### src/rtl/div_pkg.sv
// Constants and FSM encoding shared by the divider and the dividend rebuilder.
package div_pkg;

  localparam int QW_DEF  = 32;
  localparam int BW_DEF  = 16;
  localparam int COUNT_W = $clog2(BW_DEF) + 1;

  typedef enum logic [1:0] {
    IDLE = 2'd0,
    RUN  = 2'd1,
    DONE = 2'd2
  } state_e;

endpackage

### src/rtl/dividend_rebuilder_if.sv
// Start/busy/ready/count handshake plus operand and result bundle.
interface dividend_rebuilder_if #(
  parameter int QW = 32,
  parameter int BW = 16
);
  localparam int CW = $clog2(BW) + 1;

  logic             start;
  logic [QW-1:0]    q_in;
  logic [BW-1:0]    b_in;
  logic [BW-1:0]    r_in;
  logic [QW+BW-1:0] a_out;
  logic             ovf;
  logic             rem_err;
  logic             busy;
  logic             ready;
  logic [CW-1:0]    count;

  modport master (
    output start, q_in, b_in, r_in,
    input  a_out, ovf, rem_err,
    input  busy, ready, count
  );

  modport slave (
    input  start, q_in, b_in, r_in,
    output a_out, ovf, rem_err,
    output busy, ready, count
  );

endinterface

### src/rtl/dividend_rebuilder.sv
// Shift-add rebuild of a divider dividend: a = q*b + r, one divisor bit per clock.
module dividend_rebuilder
  import div_pkg::*;
#(
  parameter int QW = QW_DEF,
  parameter int BW = BW_DEF
) (
  input  logic                 clk,
  input  logic                 clr,
  dividend_rebuilder_if.slave  bus
);

  localparam int AW = QW + BW;
  localparam int CW = $clog2(BW) + 1;

  state_e        state_q;
  logic [AW-1:0] acc_q;
  logic [AW-1:0] acc_d;
  logic [AW-1:0] mcand_q;
  logic [BW-1:0] mplier_q;
  logic [CW-1:0] count_q;
  logic [AW-1:0] a_out_q;
  logic          ovf_q;
  logic          rem_err_q;

  // acc starts at r, so the final value already includes the remainder
  assign acc_d = mplier_q[0] ? acc_q + mcand_q : acc_q;

  always_ff @(posedge clk) begin
    if (clr) begin
      state_q   <= IDLE;
      acc_q     <= '0;
      mcand_q   <= '0;
      mplier_q  <= '0;
      count_q   <= '0;
      a_out_q   <= '0;
      ovf_q     <= 1'b0;
      rem_err_q <= 1'b0;
    end else begin
      unique case (state_q)
        IDLE, DONE: begin
          if (bus.start) begin
            state_q   <= RUN;
            acc_q     <= {{QW{1'b0}}, bus.r_in};
            mcand_q   <= {{BW{1'b0}}, bus.q_in};
            mplier_q  <= bus.b_in;
            count_q   <= '0;
            rem_err_q <= bus.r_in >= bus.b_in;
          end
        end
        RUN: begin
          acc_q    <= acc_d;
          mcand_q  <= mcand_q << 1;
          mplier_q <= mplier_q >> 1;
          count_q  <= count_q + 1'b1;
          if (count_q == CW'(BW - 1)) begin
            state_q <= DONE;
            a_out_q <= acc_d;
            ovf_q   <= |acc_d[AW-1:QW];
          end
        end
        default: state_q <= IDLE;
      endcase
    end
  end

  assign bus.a_out   = a_out_q;
  assign bus.ovf     = ovf_q;
  assign bus.rem_err = rem_err_q;
  assign bus.busy    = state_q == RUN;
  assign bus.ready   = state_q == DONE;
  assign bus.count   = count_q;

endmodule

### src/flat_wrapper.sv
// flat-port wrapper written by rule: the top's interface ports become plain ports
module dividend_rebuilder_flat import div_pkg::*;
#(
  parameter int QW = QW_DEF,
  parameter int BW = BW_DEF
)
  (clk, clr, bus_start, bus_q_in, bus_b_in, bus_r_in, bus_a_out, bus_ovf, bus_rem_err, bus_busy, bus_ready, bus_count);
  dividend_rebuilder_if #(.QW(QW), .BW(BW)) bus_i ();
  input  logic clk;
  input  logic clr;
  input wire logic [$bits(bus_i.start)-1:0] bus_start;
  input wire logic [$bits(bus_i.q_in)-1:0] bus_q_in;
  input wire logic [$bits(bus_i.b_in)-1:0] bus_b_in;
  input wire logic [$bits(bus_i.r_in)-1:0] bus_r_in;
  output wire logic [$bits(bus_i.a_out)-1:0] bus_a_out;
  output wire logic [$bits(bus_i.ovf)-1:0] bus_ovf;
  output wire logic [$bits(bus_i.rem_err)-1:0] bus_rem_err;
  output wire logic [$bits(bus_i.busy)-1:0] bus_busy;
  output wire logic [$bits(bus_i.ready)-1:0] bus_ready;
  output wire logic [$bits(bus_i.count)-1:0] bus_count;
  assign bus_i.start = bus_start;
  assign bus_i.q_in = bus_q_in;
  assign bus_i.b_in = bus_b_in;
  assign bus_i.r_in = bus_r_in;
  assign bus_a_out = bus_i.a_out;
  assign bus_ovf = bus_i.ovf;
  assign bus_rem_err = bus_i.rem_err;
  assign bus_busy = bus_i.busy;
  assign bus_ready = bus_i.ready;
  assign bus_count = bus_i.count;
  dividend_rebuilder #(.QW(QW), .BW(BW)) u_core (.clk(clk), .clr(clr), .bus(bus_i));
endmodule
### config.mk
export PLATFORM = asap7
export DESIGN_NAME = dividend_rebuilder_flat
export DESIGN_NICKNAME = d
export VERILOG_FILES = /design/src/rtl/div_pkg.sv /design/src/rtl/dividend_rebuilder_if.sv /design/src/rtl/dividend_rebuilder.sv /design/src/flat_wrapper.sv
export SDC_FILE = /design/constraint.sdc
export NUM_CORES = 1
export LEC_CHECK = 0
export ABC_AREA = 1
export BUFFER_PORTS_ARGS = -buffer_cell BUFx3_ASAP7_75t_R
export CAP_MARGIN = 20
export CORE_ASPECT_RATIO = 0.75
export CORE_UTILIZATION = 50
export CORNER = BC
export DETAILED_ROUTE_END_ITERATION = 8
export PLACE_DENSITY = 0.73
export SLEW_MARGIN = 20
export SYNTH_ARGS = -nofsm -noshare
export SYNTH_HDL_FRONTEND = slang
export SYNTH_SLANG_ARGS = --single-unit
### constraint.sdc
# times in ps, capacitances in fF
create_clock -name clk -period 296 [get_ports clk]
set_clock_uncertainty 15 [all_clocks]
set_input_delay 59.2 -clock clk [delete_from_list [all_inputs] [get_ports clk]]
set_output_delay 59.2 -clock clk [all_outputs]
set_load 5 [all_outputs]
==> flow_summary.ini, run 1 <==
[outcome]
status = complete, but fails checks
failed_checks = setup timing

[worst_hold_path]
hold_depth = 3
hp-start = bus_q_in[0]
whs_endpoint = u_core.mcand_q[0]$_SDFFE_PP0P_
min_path_type = in2reg

[critical_path]
crit_fanout = 5
worstReg2RegEnd = u_core.bus.ovf$_SDFFE_PP0P_
r2r_setup_slack_ps = -4
arrival_ps = 334
cpLargestDelayFamily = simple AND/OR/NAND/NOR gates
slowest_delay_ps = 53
required_ps = 330
cp_slowest_cell = DFFHQNx1
cp_common_cell = NAND2x1
r2r_cells = 16
path_class = reg2reg
crit_buf_inv = 2
critPathLaunchType = register
crit_chain = XOR2x2 > NAND2x2 > INVx1 > NAND2x1 > NOR2x1 > AND2x2 > NAND2x1 > AOI21x1 > INVx1 > AOI21x1 > OAI21x1 > NAND2x1 > NOR2x1 > NAND2x1 > NOR2x1 > AOI21x1
setup.worst_path.end_class = register
r2r-start = u_core.mcand_q[17]$_SDFFE_PP0P_

[pwr]
p_seq_frac = 0.370
power_frac_comb = 0.203
p_leak_nw = 162
ir_drop_mv = 5.36
p_switching_uw = 732
power.density_nw_per_um2 = 11100
finalPower_mw = 2.52
intPower_mw = 1.79
p_clk_frac = 0.427
switching_share = 0.290

[clock_tree]
cts_sinks = 169
cts-root-buf = BUFx8
clkLatencyLatePin_ps = 64
cts.htree.levels = 4
cts_hold_buf = 0
path_clk_slew_ps = 14
numCtsBuffers = 17
cts_buffer_depth = 2
cts_tree = built

[routing]
m2Wirelength_um = 1900
wl_um = 4860
m3_length_um = 2140
drtAntennaViolNets = 0
wl_per_cell_um = 2.31
drc = 0
vias_per_cell = 7.41
vias = 15603
first_pass_iters = 4
dr_wl_m4_um = 695
drt_iter0_drc = 280

[finish]
utilization = 0.578
final_cell_mix = INVx1 (295), BUFx3 (234), NOR2x1 (206), DFFHQNx1 (155), AND2x2 (151)
mostFrequentLayoutCell = INVx1
final_nets = 2035
instances_no_fill = 2106
drive_gt1_frac = 0.363
area_growth_pct = 13.4
diodes = 0

[placed_design]
dp_hpwl_um = 3860
dp_cells = 2069
port_buffers = 123
place.gp.congestion = 0.625

[floorplanning]
rows = 63
dieArea_um2 = 485
start_util = 0.510
die_w_um = 25.1
die_h_um = 19.3
fp.coreArea_um2 = 392
io_pins = 124

[yosys]
avgSynthCellArea_um2 = 0.111
synth_nets = 1864
netlist_instances = 1796
async_flop_share = 0
synth_seq_area_share = 0.246
synth_flop_cell = DFFHQNx1
synth_top_cell_by_area = DFFHQNx1
synth_area_leaders = DFFHQNx1 (25%), NOR2x1 (9.2%), OAI21x1 (6.6%)
yosys_register_bits = 169
yosysUniqueCellTypes = 35
syn_area_um2 = 200
synth_top_area_share = 0.246
yosysWarnings = 1

[grt]
grt_pass1_vias = 14344
grt_max_degree = 94
overflow = 0
grt_pass1_wl_um = 7400
grtUsageTotal = 0.120

[sta]
slew_viol_final = 0
relSlewSlack = 0.559
grt_setup_unrepaired = true
fmax_mhz = 3340
setup_violations = 1
fin_ws_ps = -3.68
whs_ps = 11.9
worst_slew_pin_slew_ps = 141
period_share = 1.01
hold_viol_final = 0
min_period_ps = 300

[flow_run]
drv_cap = 0
-- flip-flops by register name, summed over array words and instances, names as in the netlist --
register,count
u_core.mplier_q,16
u_core.state_q,2
u_core.bus.rem_err,1
u_core.acc_q,48
u_core.bus.a_out,48
u_core.bus.count,5
u_core.bus.ovf,1
u_core.mcand_q,48
-- final cells by class --
| class | instances | area, um^2 |
|---|---|---|
| inverters | 307 | 13.6 |
| repair buffers | 243 | 21.8 |
| flip-flops and latches | 169 | 49.5 |
| multi-input cells | 1229 | 130 |
| well taps | 126 | 3.67 |
| clock inverters | 10 | 1.76 |
| fillers | 2080 | 165 |
| clock buffers | 22 | 6.40 |
-- what timing repair did --
item / CTS / global route
endpoints found under the hold margin: 0 / 0
pin swaps: 0 / 8
setup buffers: 0 / 5
setup endpoints to repair: 1 / 10
resized for setup: 2 / 18
-- Yosys cell counts, types with 2 or more instances --
master / instances
OAI22x1: 5
BUFx4f: 5
XOR2x2: 61
XNOR2x2: 40
NAND2x2: 15
AND3x1: 7
INVx2: 10
NAND3x1: 8
AOI22x1: 2
AND2x2: 151
NOR3x1: 6
BUFx2: 71
OA211x2: 5
BUFx3: 9
MAJx2: 17
AO21x1: 136
OAI21x1: 114
NOR2x1: 210
XNOR2x1: 2
OA21x2: 104
BUFx6f: 6
OR2x2: 3
NOR2x2: 14
AO32x1: 75
INVx1: 297
NAND2x1: 139
AOI21x1: 104
DFFHQNx1: 169
AND2x4: 2
AO22x1: 3
OR4x1: 2
-- layer usage --
layer,share of wire,GRT usage,vias up
M1,-,-,6100
M2,0.39,0.291,8389
M3,0.44,0.225,991
M4,0.14,0.0492,119
M5,0.024,0.0214,4
M6,0.0010,0,0
M7,0,0,-
-- power groups by stage --
| stage | clock network [mW] | registers (mW) | logic [mW] |
|---|---|---|---|
| after floorplan | 0 | 0.959 | 0.407 |
| after global placement | 0 | 0.957 | 0.503 |
| after detailed placement | 0 | 0.958 | 0.506 |
| after CTS | 1.09 | 0.932 | 0.509 |
| after global routing | 1.11 | 0.934 | 0.530 |
| final | 1.08 | 0.933 | 0.512 |
-- metrics by stage --
step           area (um^2)  setup TNS [ps]  worst slack, ps
2_1_floorplan          200               0             1.83
3_3_place_gp           218               0             3.10
3_5_place_dp           218               0             1.53
4_1_cts                226               0            0.963
5_1_grt                227           -15.1            -9.95
6_report               227           -3.68            -3.68
-- cells by family after synthesis --
kind of cell               count (synthesis)  synth area share
AOI/OAI and AO/OA                        550             0.295
xor gates and xnor gates                 103            0.0828
adders and majority gates                 18            0.0122
buffers and inverters                    398             0.105
DFF                                      169             0.246
and+or+nand+nor                          558             0.258
-- worst min-delay path, stage by stage --
cell    delay, ps
BUFx3          10
AO32x1         17
AND2x2         15
-- how the worst max path moves through the flow --
stage                                               start                          end  slack [ps]  cells after the start
after detailed placement  u_core.mcand_q[12]$_SDFFE_PP0P_  u_core.bus.ovf$_SDFFE_PP0P_           2                     14
after global placement      u_core.acc_q[15]$_SDFFE_PP0P_  u_core.bus.ovf$_SDFFE_PP0P_           3                     14
after CTS                   u_core.acc_q[17]$_SDFFE_PP0P_  u_core.bus.ovf$_SDFFE_PP0P_           1                     15
final                     u_core.mcand_q[17]$_SDFFE_PP0P_  u_core.bus.ovf$_SDFFE_PP0P_          -4                     16
after floorplan              u_core.acc_q[0]$_SDFFE_PP0P_  u_core.bus.ovf$_SDFFE_PP0P_           2                     15
after global routing       u_core.mcand_q[0]$_SDFFE_PP0P_  u_core.bus.ovf$_SDFFE_PP0P_         -10                     16
(Power assumes the default switching activity.)
==> run 2: changes to the inputs <==
--- a/constraint.sdc
+++ b/constraint.sdc
@@ -4,3 +4,3 @@
 set_input_delay 59.2 -clock clk [delete_from_list [all_inputs] [get_ports clk]]
 set_output_delay 59.2 -clock clk [all_outputs]
-set_load 5 [all_outputs]
+set_load 10 [all_outputs]
==> run 2 against run 1 <==
Compared with the run above:
- the run now ends clean
- power increased by 2.3%
- clock power increased by 6%
- combinational power about the same
- via count about the same
- largest power group unchanged
- largest cell class unchanged
- sequential share of layout area decreased by 0.12 points
- critical path type unchanged
- sequential power about the same
- cell count unchanged
- hold slack improved by 1.2 ps
- die area unchanged
==> flow_summary.ini, run 2 (same netlist as run 1, synthesis figures left out) <==
[critical_path]
cp_slowest_cell = DFFHQNx1
cp-startpoint = u_core.acc_q[0]$_SDFFE_PP0P_
path_class = reg2reg
critPathLaunchType = register
slowest_delay_ps = 41
arrival_ps = 335
r2r-start = u_core.acc_q[0]$_SDFFE_PP0P_
crit_fanout = 3
setup.worst_path.end_class = register
required_ps = 336
crit_chain = NOR2x1 > FAx1 > INVx1 > NAND2x1 > OAI21x1 > NAND2x1 > AOI21x1 > OAI21x1 > NAND2x1 > NOR2x1 > OAI21x1 > NAND3x1 > NOR2x1 > NAND2x1 > NOR2x1 > AOI21x1

[grt]
top_usage_layer = M2
overflow = 0
gr-usage-m3 = 0.221
grt_pass1_wl_um = 7310
grt_pass1_vias = 14192
grtUsageTotal = 0.118
grt_max_degree = 67
m4_usage = 0.0408
grtUsagem2 = 0.294

[routing]
drc = 0
dr_wl_m4_um = 629
vias = 15607
wl_per_cell_um = 2.27
m2Wirelength_um = 1930
drtAntennaViolNets = 0
vias_per_cell = 7.41
wl_um = 4780
first_pass_iters = 4
drt_iter0_drc = 315
m3_length_um = 2120

[sta]
fin_ws_ps = 0.746
relSlewSlack = 0.589
period_share = 0.997
setup_violations = 0
hold_viol_final = 0
grt_setup_unrepaired = true
min_period_ps = 295
slew_viol_final = 0
worst_slew_pin_slew_ps = 132
fmax_mhz = 3390

[placed_design]
port_buffers = 123
dpl_cell_area_um2 = 218
place_ws_ps = 1.10
place.gp.congestion = 0.636
dp_hpwl_um = 3820

[flow_run]
drv_cap = 0

[clock_tree]
cts-root-buf = BUFx8
numCtsBuffers = 17
cts_tree = built
cts_buffer_depth = 2
path_clk_slew_ps = 14
cts.htree.levels = 4
cts_sinks = 169
cts_hold_buf = 0
clkLatencyLatePin_ps = 66

[pwr]
finalPower_mw = 2.58
p_leak_nw = 163
ir_drop_mv = 7.72
power.density_nw_per_um2 = 11400

[floorplanning]
io_pins = 124
die_h_um = 19.3
start_util = 0.510
dieArea_um2 = 485
die_w_um = 25.1
fp.coreArea_um2 = 392
rows = 63

[finish]
final_cell_mix = INVx1 (294), BUFx3 (238), NOR2x1 (209), DFFHQNx1 (164), AND2x2 (151)
fillers = 2110
diodes = 0
utilization = 0.580
final_nets = 2035
final_area_um2 = 227
drive_gt1_frac = 0.358
mostFrequentLayoutCell = INVx1
area_growth_pct = 13.7

[worst_hold_path]
min_path_type = in2reg
hp-start = bus_b_in[15]

[outcome]
status = finished, final reports clean
-- run 2: cell types whose count changed in the layout (fill, tap and decap cells not counted), moves of 2 or more --
cell	before	now
DFFHQNx2	14	5
NOR2x1	206	209
BUFx2	3	1
NOR2x2	18	15
INVx5	2	0
BUFx3	234	238
DFFHQNx1	155	164
BUFx12	0	2
BUFx6f	9	4
CKINVDCx6p67	0	2
-- run 2: critical path, delay by kind of cell (launching register included) --
family	cells	cell delay [ps]
compound gates	5	67
buf+inv	1	13
fa+ha+maj	1	19
simple gates	9	128
flops	1	41
-- run 2: final timing paths --
kind | endpoint | slack (ps) | cells past startpoint
worst min register to register | u_core.bus.count[1]$_SDFFE_PP0P_ | 27 | 1
worst min-delay path | u_core.mplier_q[15]$_SDFFE_PP0P_ | 13 | 3
worst max register to register | u_core.bus.ovf$_SDFFE_PP0P_ | 0.7 | 16
worst max-delay path | u_core.bus.ovf$_SDFFE_PP0P_ | 0.7 | 16
-- run 2: final cells by class --
class | instances | area (um^2) | share of cell area
Multi-Input combinational cell | 1229 | 130 | 0.571
Timing Repair Buffer | 243 | 21.8 | 0.0960
Clock buffer | 22 | 6.72 | 0.0296
Tap cell | 126 | 3.67 | 0.0162
Sequential cell | 169 | 49.4 | 0.217
Inverter | 307 | 13.6 | 0.0599
Clock inverter | 10 | 2.30 | 0.0101
-- run 2: routing by layer --
layer / part of all wire / up-vias
M7: 0 / -
M2: 0.40 / 8435
M1: - / 6103
M4: 0.13 / 108
M5: 0.022 / 0
M6: 0 / 0
M3: 0.44 / 961
-- run 2: repair_timing --
action | 4_1_cts | 5_1_grt
endpoints found under the setup margin | 0 | 6
setup buffers | 0 | 3
gates resized for setup | 0 | 8
-- run 2: where the power goes --
part	internal [mW]	switching (mW)	total, mW	leakage [nW]
clock network	0.692	0.445	1.14	7.90
registers	0.901	0.0300	0.931	27.9
logic	0.240	0.274	0.515	127
total	1.83	0.749	2.58	163
-- run 2: stage by stage --
step | instances | setup TNS (ps) | hold slack [ps]
2_1_floorplan | 1796 | 0 | 24.6
3_3_place_gp | 2071 | 0 | 26.1
3_5_place_dp | 2071 | 0 | 26.0
4_1_cts | 2103 | 0 | 10.1
5_1_grt | 2106 | -11.4 | 11.4
6_report | 2106 | 0 | 13.1
==> run 3: changes to the inputs <==
--- a/config.mk
+++ b/config.mk
@@ -12,4 +12,5 @@
 export CORE_UTILIZATION = 50
 export CORNER = BC
+export CTS_BUF_LIST = BUFx2_ASAP7_75t_R BUFx4_ASAP7_75t_R BUFx8_ASAP7_75t_R
 export DETAILED_ROUTE_END_ITERATION = 8
 export PLACE_DENSITY = 0.73
@@ -18,2 +19,3 @@
 export SYNTH_HDL_FRONTEND = slang
 export SYNTH_SLANG_ARGS = --single-unit
+export TNS_END_PERCENT = 5
==> constraint.sdc (replaced) <==
# times in ps, capacitances in fF
create_clock -name clk -period 296 [get_ports clk]
set_clock_uncertainty 15 [all_clocks]
set_input_delay 14.8 -clock clk [delete_from_list [all_inputs] [get_ports clk]]
set_output_delay 14.8 -clock clk [all_outputs]
set_load 10 [all_outputs]
==> run 3 against run 2 <==
Compared with the run above:
- the flow now finishes with violations (setup timing)
- critical path type unchanged
- worst setup slack got worse by 1.7 ps
- sequential power about the same
- critical endpoint unchanged
- die area unchanged
- sequential share of layout area decreased by 0.50 points
==> flow_summary.ini, run 3 (same netlist as run 1, synthesis figures left out) <==
[clock_tree]
cts_sinks = 169
postCtsSetupBuffers = 0
path_clk_slew_ps = 16
numCtsBuffers = 17
cts.htree.levels = 4
cts_buffer_depth = 2
clkLatencyLatePin_ps = 54
cts_tree = built
cts-root-buf = BUFx8

[worst_hold_path]
hp-start = bus_start
hold_depth = 4
min_path_type = in2reg
whs_endpoint = u_core.mplier_q[15]$_SDFFE_PP0P_

[critical_path]
crit_buf_inv = 1
cp_common_cell = NOR2x1
cp-startpoint = u_core.mcand_q[20]$_SDFFE_PP0P_
r2r_cells = 15
arrival_ps = 325
worstReg2RegEnd = u_core.bus.ovf$_SDFFE_PP0P_
r2r_setup_slack_ps = -0.9
crit_chain = XNOR2x2 > NOR2x1 > NAND2x1 > INVx1 > AOI21x1 > NOR2x1 > NOR2x1 > NAND2x1 > NOR2x1 > OAI21x1 > NAND3x1 > NOR2x1 > NAND2x1 > NOR2x1 > AOI21x1
critPathLaunchType = register
path_class = reg2reg
crit_fanout = 5
cp_slowest_cell = DFFHQNx1
required_ps = 324
slowest_delay_ps = 54
cpLargestDelayFamily = simple AND/OR/NAND/NOR gates
r2r-start = u_core.mcand_q[20]$_SDFFE_PP0P_
setup.worst_path.end_class = register

[sta]
fin_ws_ps = -0.927
period_share = 1.00
worst_slew_pin_slew_ps = 228
min_period_ps = 297
finalSetupTns_ps = -0.927
grt_setup_unrepaired = true
relSlewSlack = 0.287
hold_viol_final = 0
fmax_mhz = 3370
slew_viol_final = 0
setup_violations = 1

[placed_design]
port_buffers = 123
dp_hpwl_um = 3800
place.gp.congestion = 0.620
dpl_cell_area_um2 = 217

[pwr]
ir_drop_mv = 6.63
p_leak_nw = 164
finalPower_mw = 2.16
power.density_nw_per_um2 = 9290

[finish]
multiInputGateArea_um2 = 130
fillers = 2062
final_nets = 2164
regArea_um2 = 49.4
mostFrequentLayoutCell = INVx1
diodes = 0
final_area_um2 = 233
area_growth_pct = 16.4
drive_gt1_frac = 0.397
final_cell_mix = INVx1 (294), BUFx3 (228), NOR2x1 (209), DFFHQNx1 (162), AND2x2 (151)

[flow_run]
drv_cap = 0

[routing]
first_pass_iters = 4
vias = 16140
wl_per_cell_um = 2.18
wl_um = 4880
drtAntennaViolNets = 0
drc = 0
drt_iter0_drc = 324
vias_per_cell = 7.22

[grt]
m4_usage = 0.0429
gr-usage-m3 = 0.230
top_usage_layer = M2
grt_max_degree = 94
overflow = 0
grtUsageTotal = 0.122
grt_pass1_wl_um = 7560
grtUsagem2 = 0.298
grt_pass1_vias = 15046

[floorplanning]
dieArea_um2 = 485
rows = 63
die_h_um = 19.3
io_pins = 124
fp.coreArea_um2 = 392
die_w_um = 25.1
start_util = 0.510

[outcome]
status = complete, but fails checks
failed_checks = setup timing
-- run 3: cell count changes in the layout (fill, tap and decap cells not counted), moves of 3 or more --
cell,before,now
BUFx6f,4,8
BUFx8,1,18
BUFx24,3,0
BUFx16f,16,0
INVx2,13,17
BUFx2,1,136
BUFx3,238,228
-- run 3: repair_timing --
action / in CTS / in global routing
endpoints found under the hold margin: 77 / 0
gates resized for setup: 0 / 8
hold buffers: 136 / 0
setup endpoints to repair: 0 / 6
-- run 3: cell type report --
| cell class | count | area share |
|---|---|---|
| Multi-Input combinational cell | 1229 | 0.557 |
| Tap cell | 126 | 0.0158 |
| Clock buffer | 18 | 0.0135 |
| Clock inverter | 14 | 0.00958 |
| Inverter | 307 | 0.0585 |
| Timing Repair Buffer | 372 | 0.133 |
| Sequential cell | 169 | 0.212 |
-- run 3: tightest hold or removal path, stage by stage --
cell and delay, ps:
BUFx2 11, BUFx3 19, AO32x1 21, AND2x2 14
-- run 3: worst max-delay path by stage --
stage	end	slack (ps)	cells after the start
after detailed placement	u_core.bus.ovf$_SDFFE_PP0P_	2	16
after floorplan	u_core.bus.ovf$_SDFFE_PP0P_	2	15
after CTS	u_core.bus.ovf$_SDFFE_PP0P_	4	16
after global routing	u_core.bus.ovf$_SDFFE_PP0P_	-9	17
after global placement	u_core.bus.ovf$_SDFFE_PP0P_	3	16
final	u_core.bus.ovf$_SDFFE_PP0P_	-0.9	15
-- run 3: report_power, final --
group | switching, mW | internal, mW | total [mW]
logic | 0.285 | 0.268 | 0.553
clock network | 0.372 | 0.310 | 0.682
registers | 0.0297 | 0.899 | 0.928
-- run 3: stage by stage --
| stage | cells | utilization | worst slack (ps) | hold slack (ps) |
|---|---|---|---|---|
| detailed placement | 2067 | 0.554 | 1.53 | 23.4 |
| global placement | 2067 | 0.554 | 3.17 | 24.2 |
| finish | 2235 | 0.594 | -0.927 | 3.67 |
| global route | 2235 | 0.594 | -9.41 | 1.52 |
| CTS | 2235 | 0.593 | 3.91 | 0.614 |
| floorplan | 1796 | - | 1.83 | 4.63 |
-- run 3: layer usage --
layer / part of all wire / wire [um] / vias up
M1: - / - / 6358
M2: 0.39 / 1910 / 8612
M3: 0.45 / 2180 / 1045
M4: 0.14 / 674 / 125
M5: 0.024 / 117 / 0
M6: 0 / 0 / 0
M7: 0 / 0 / -
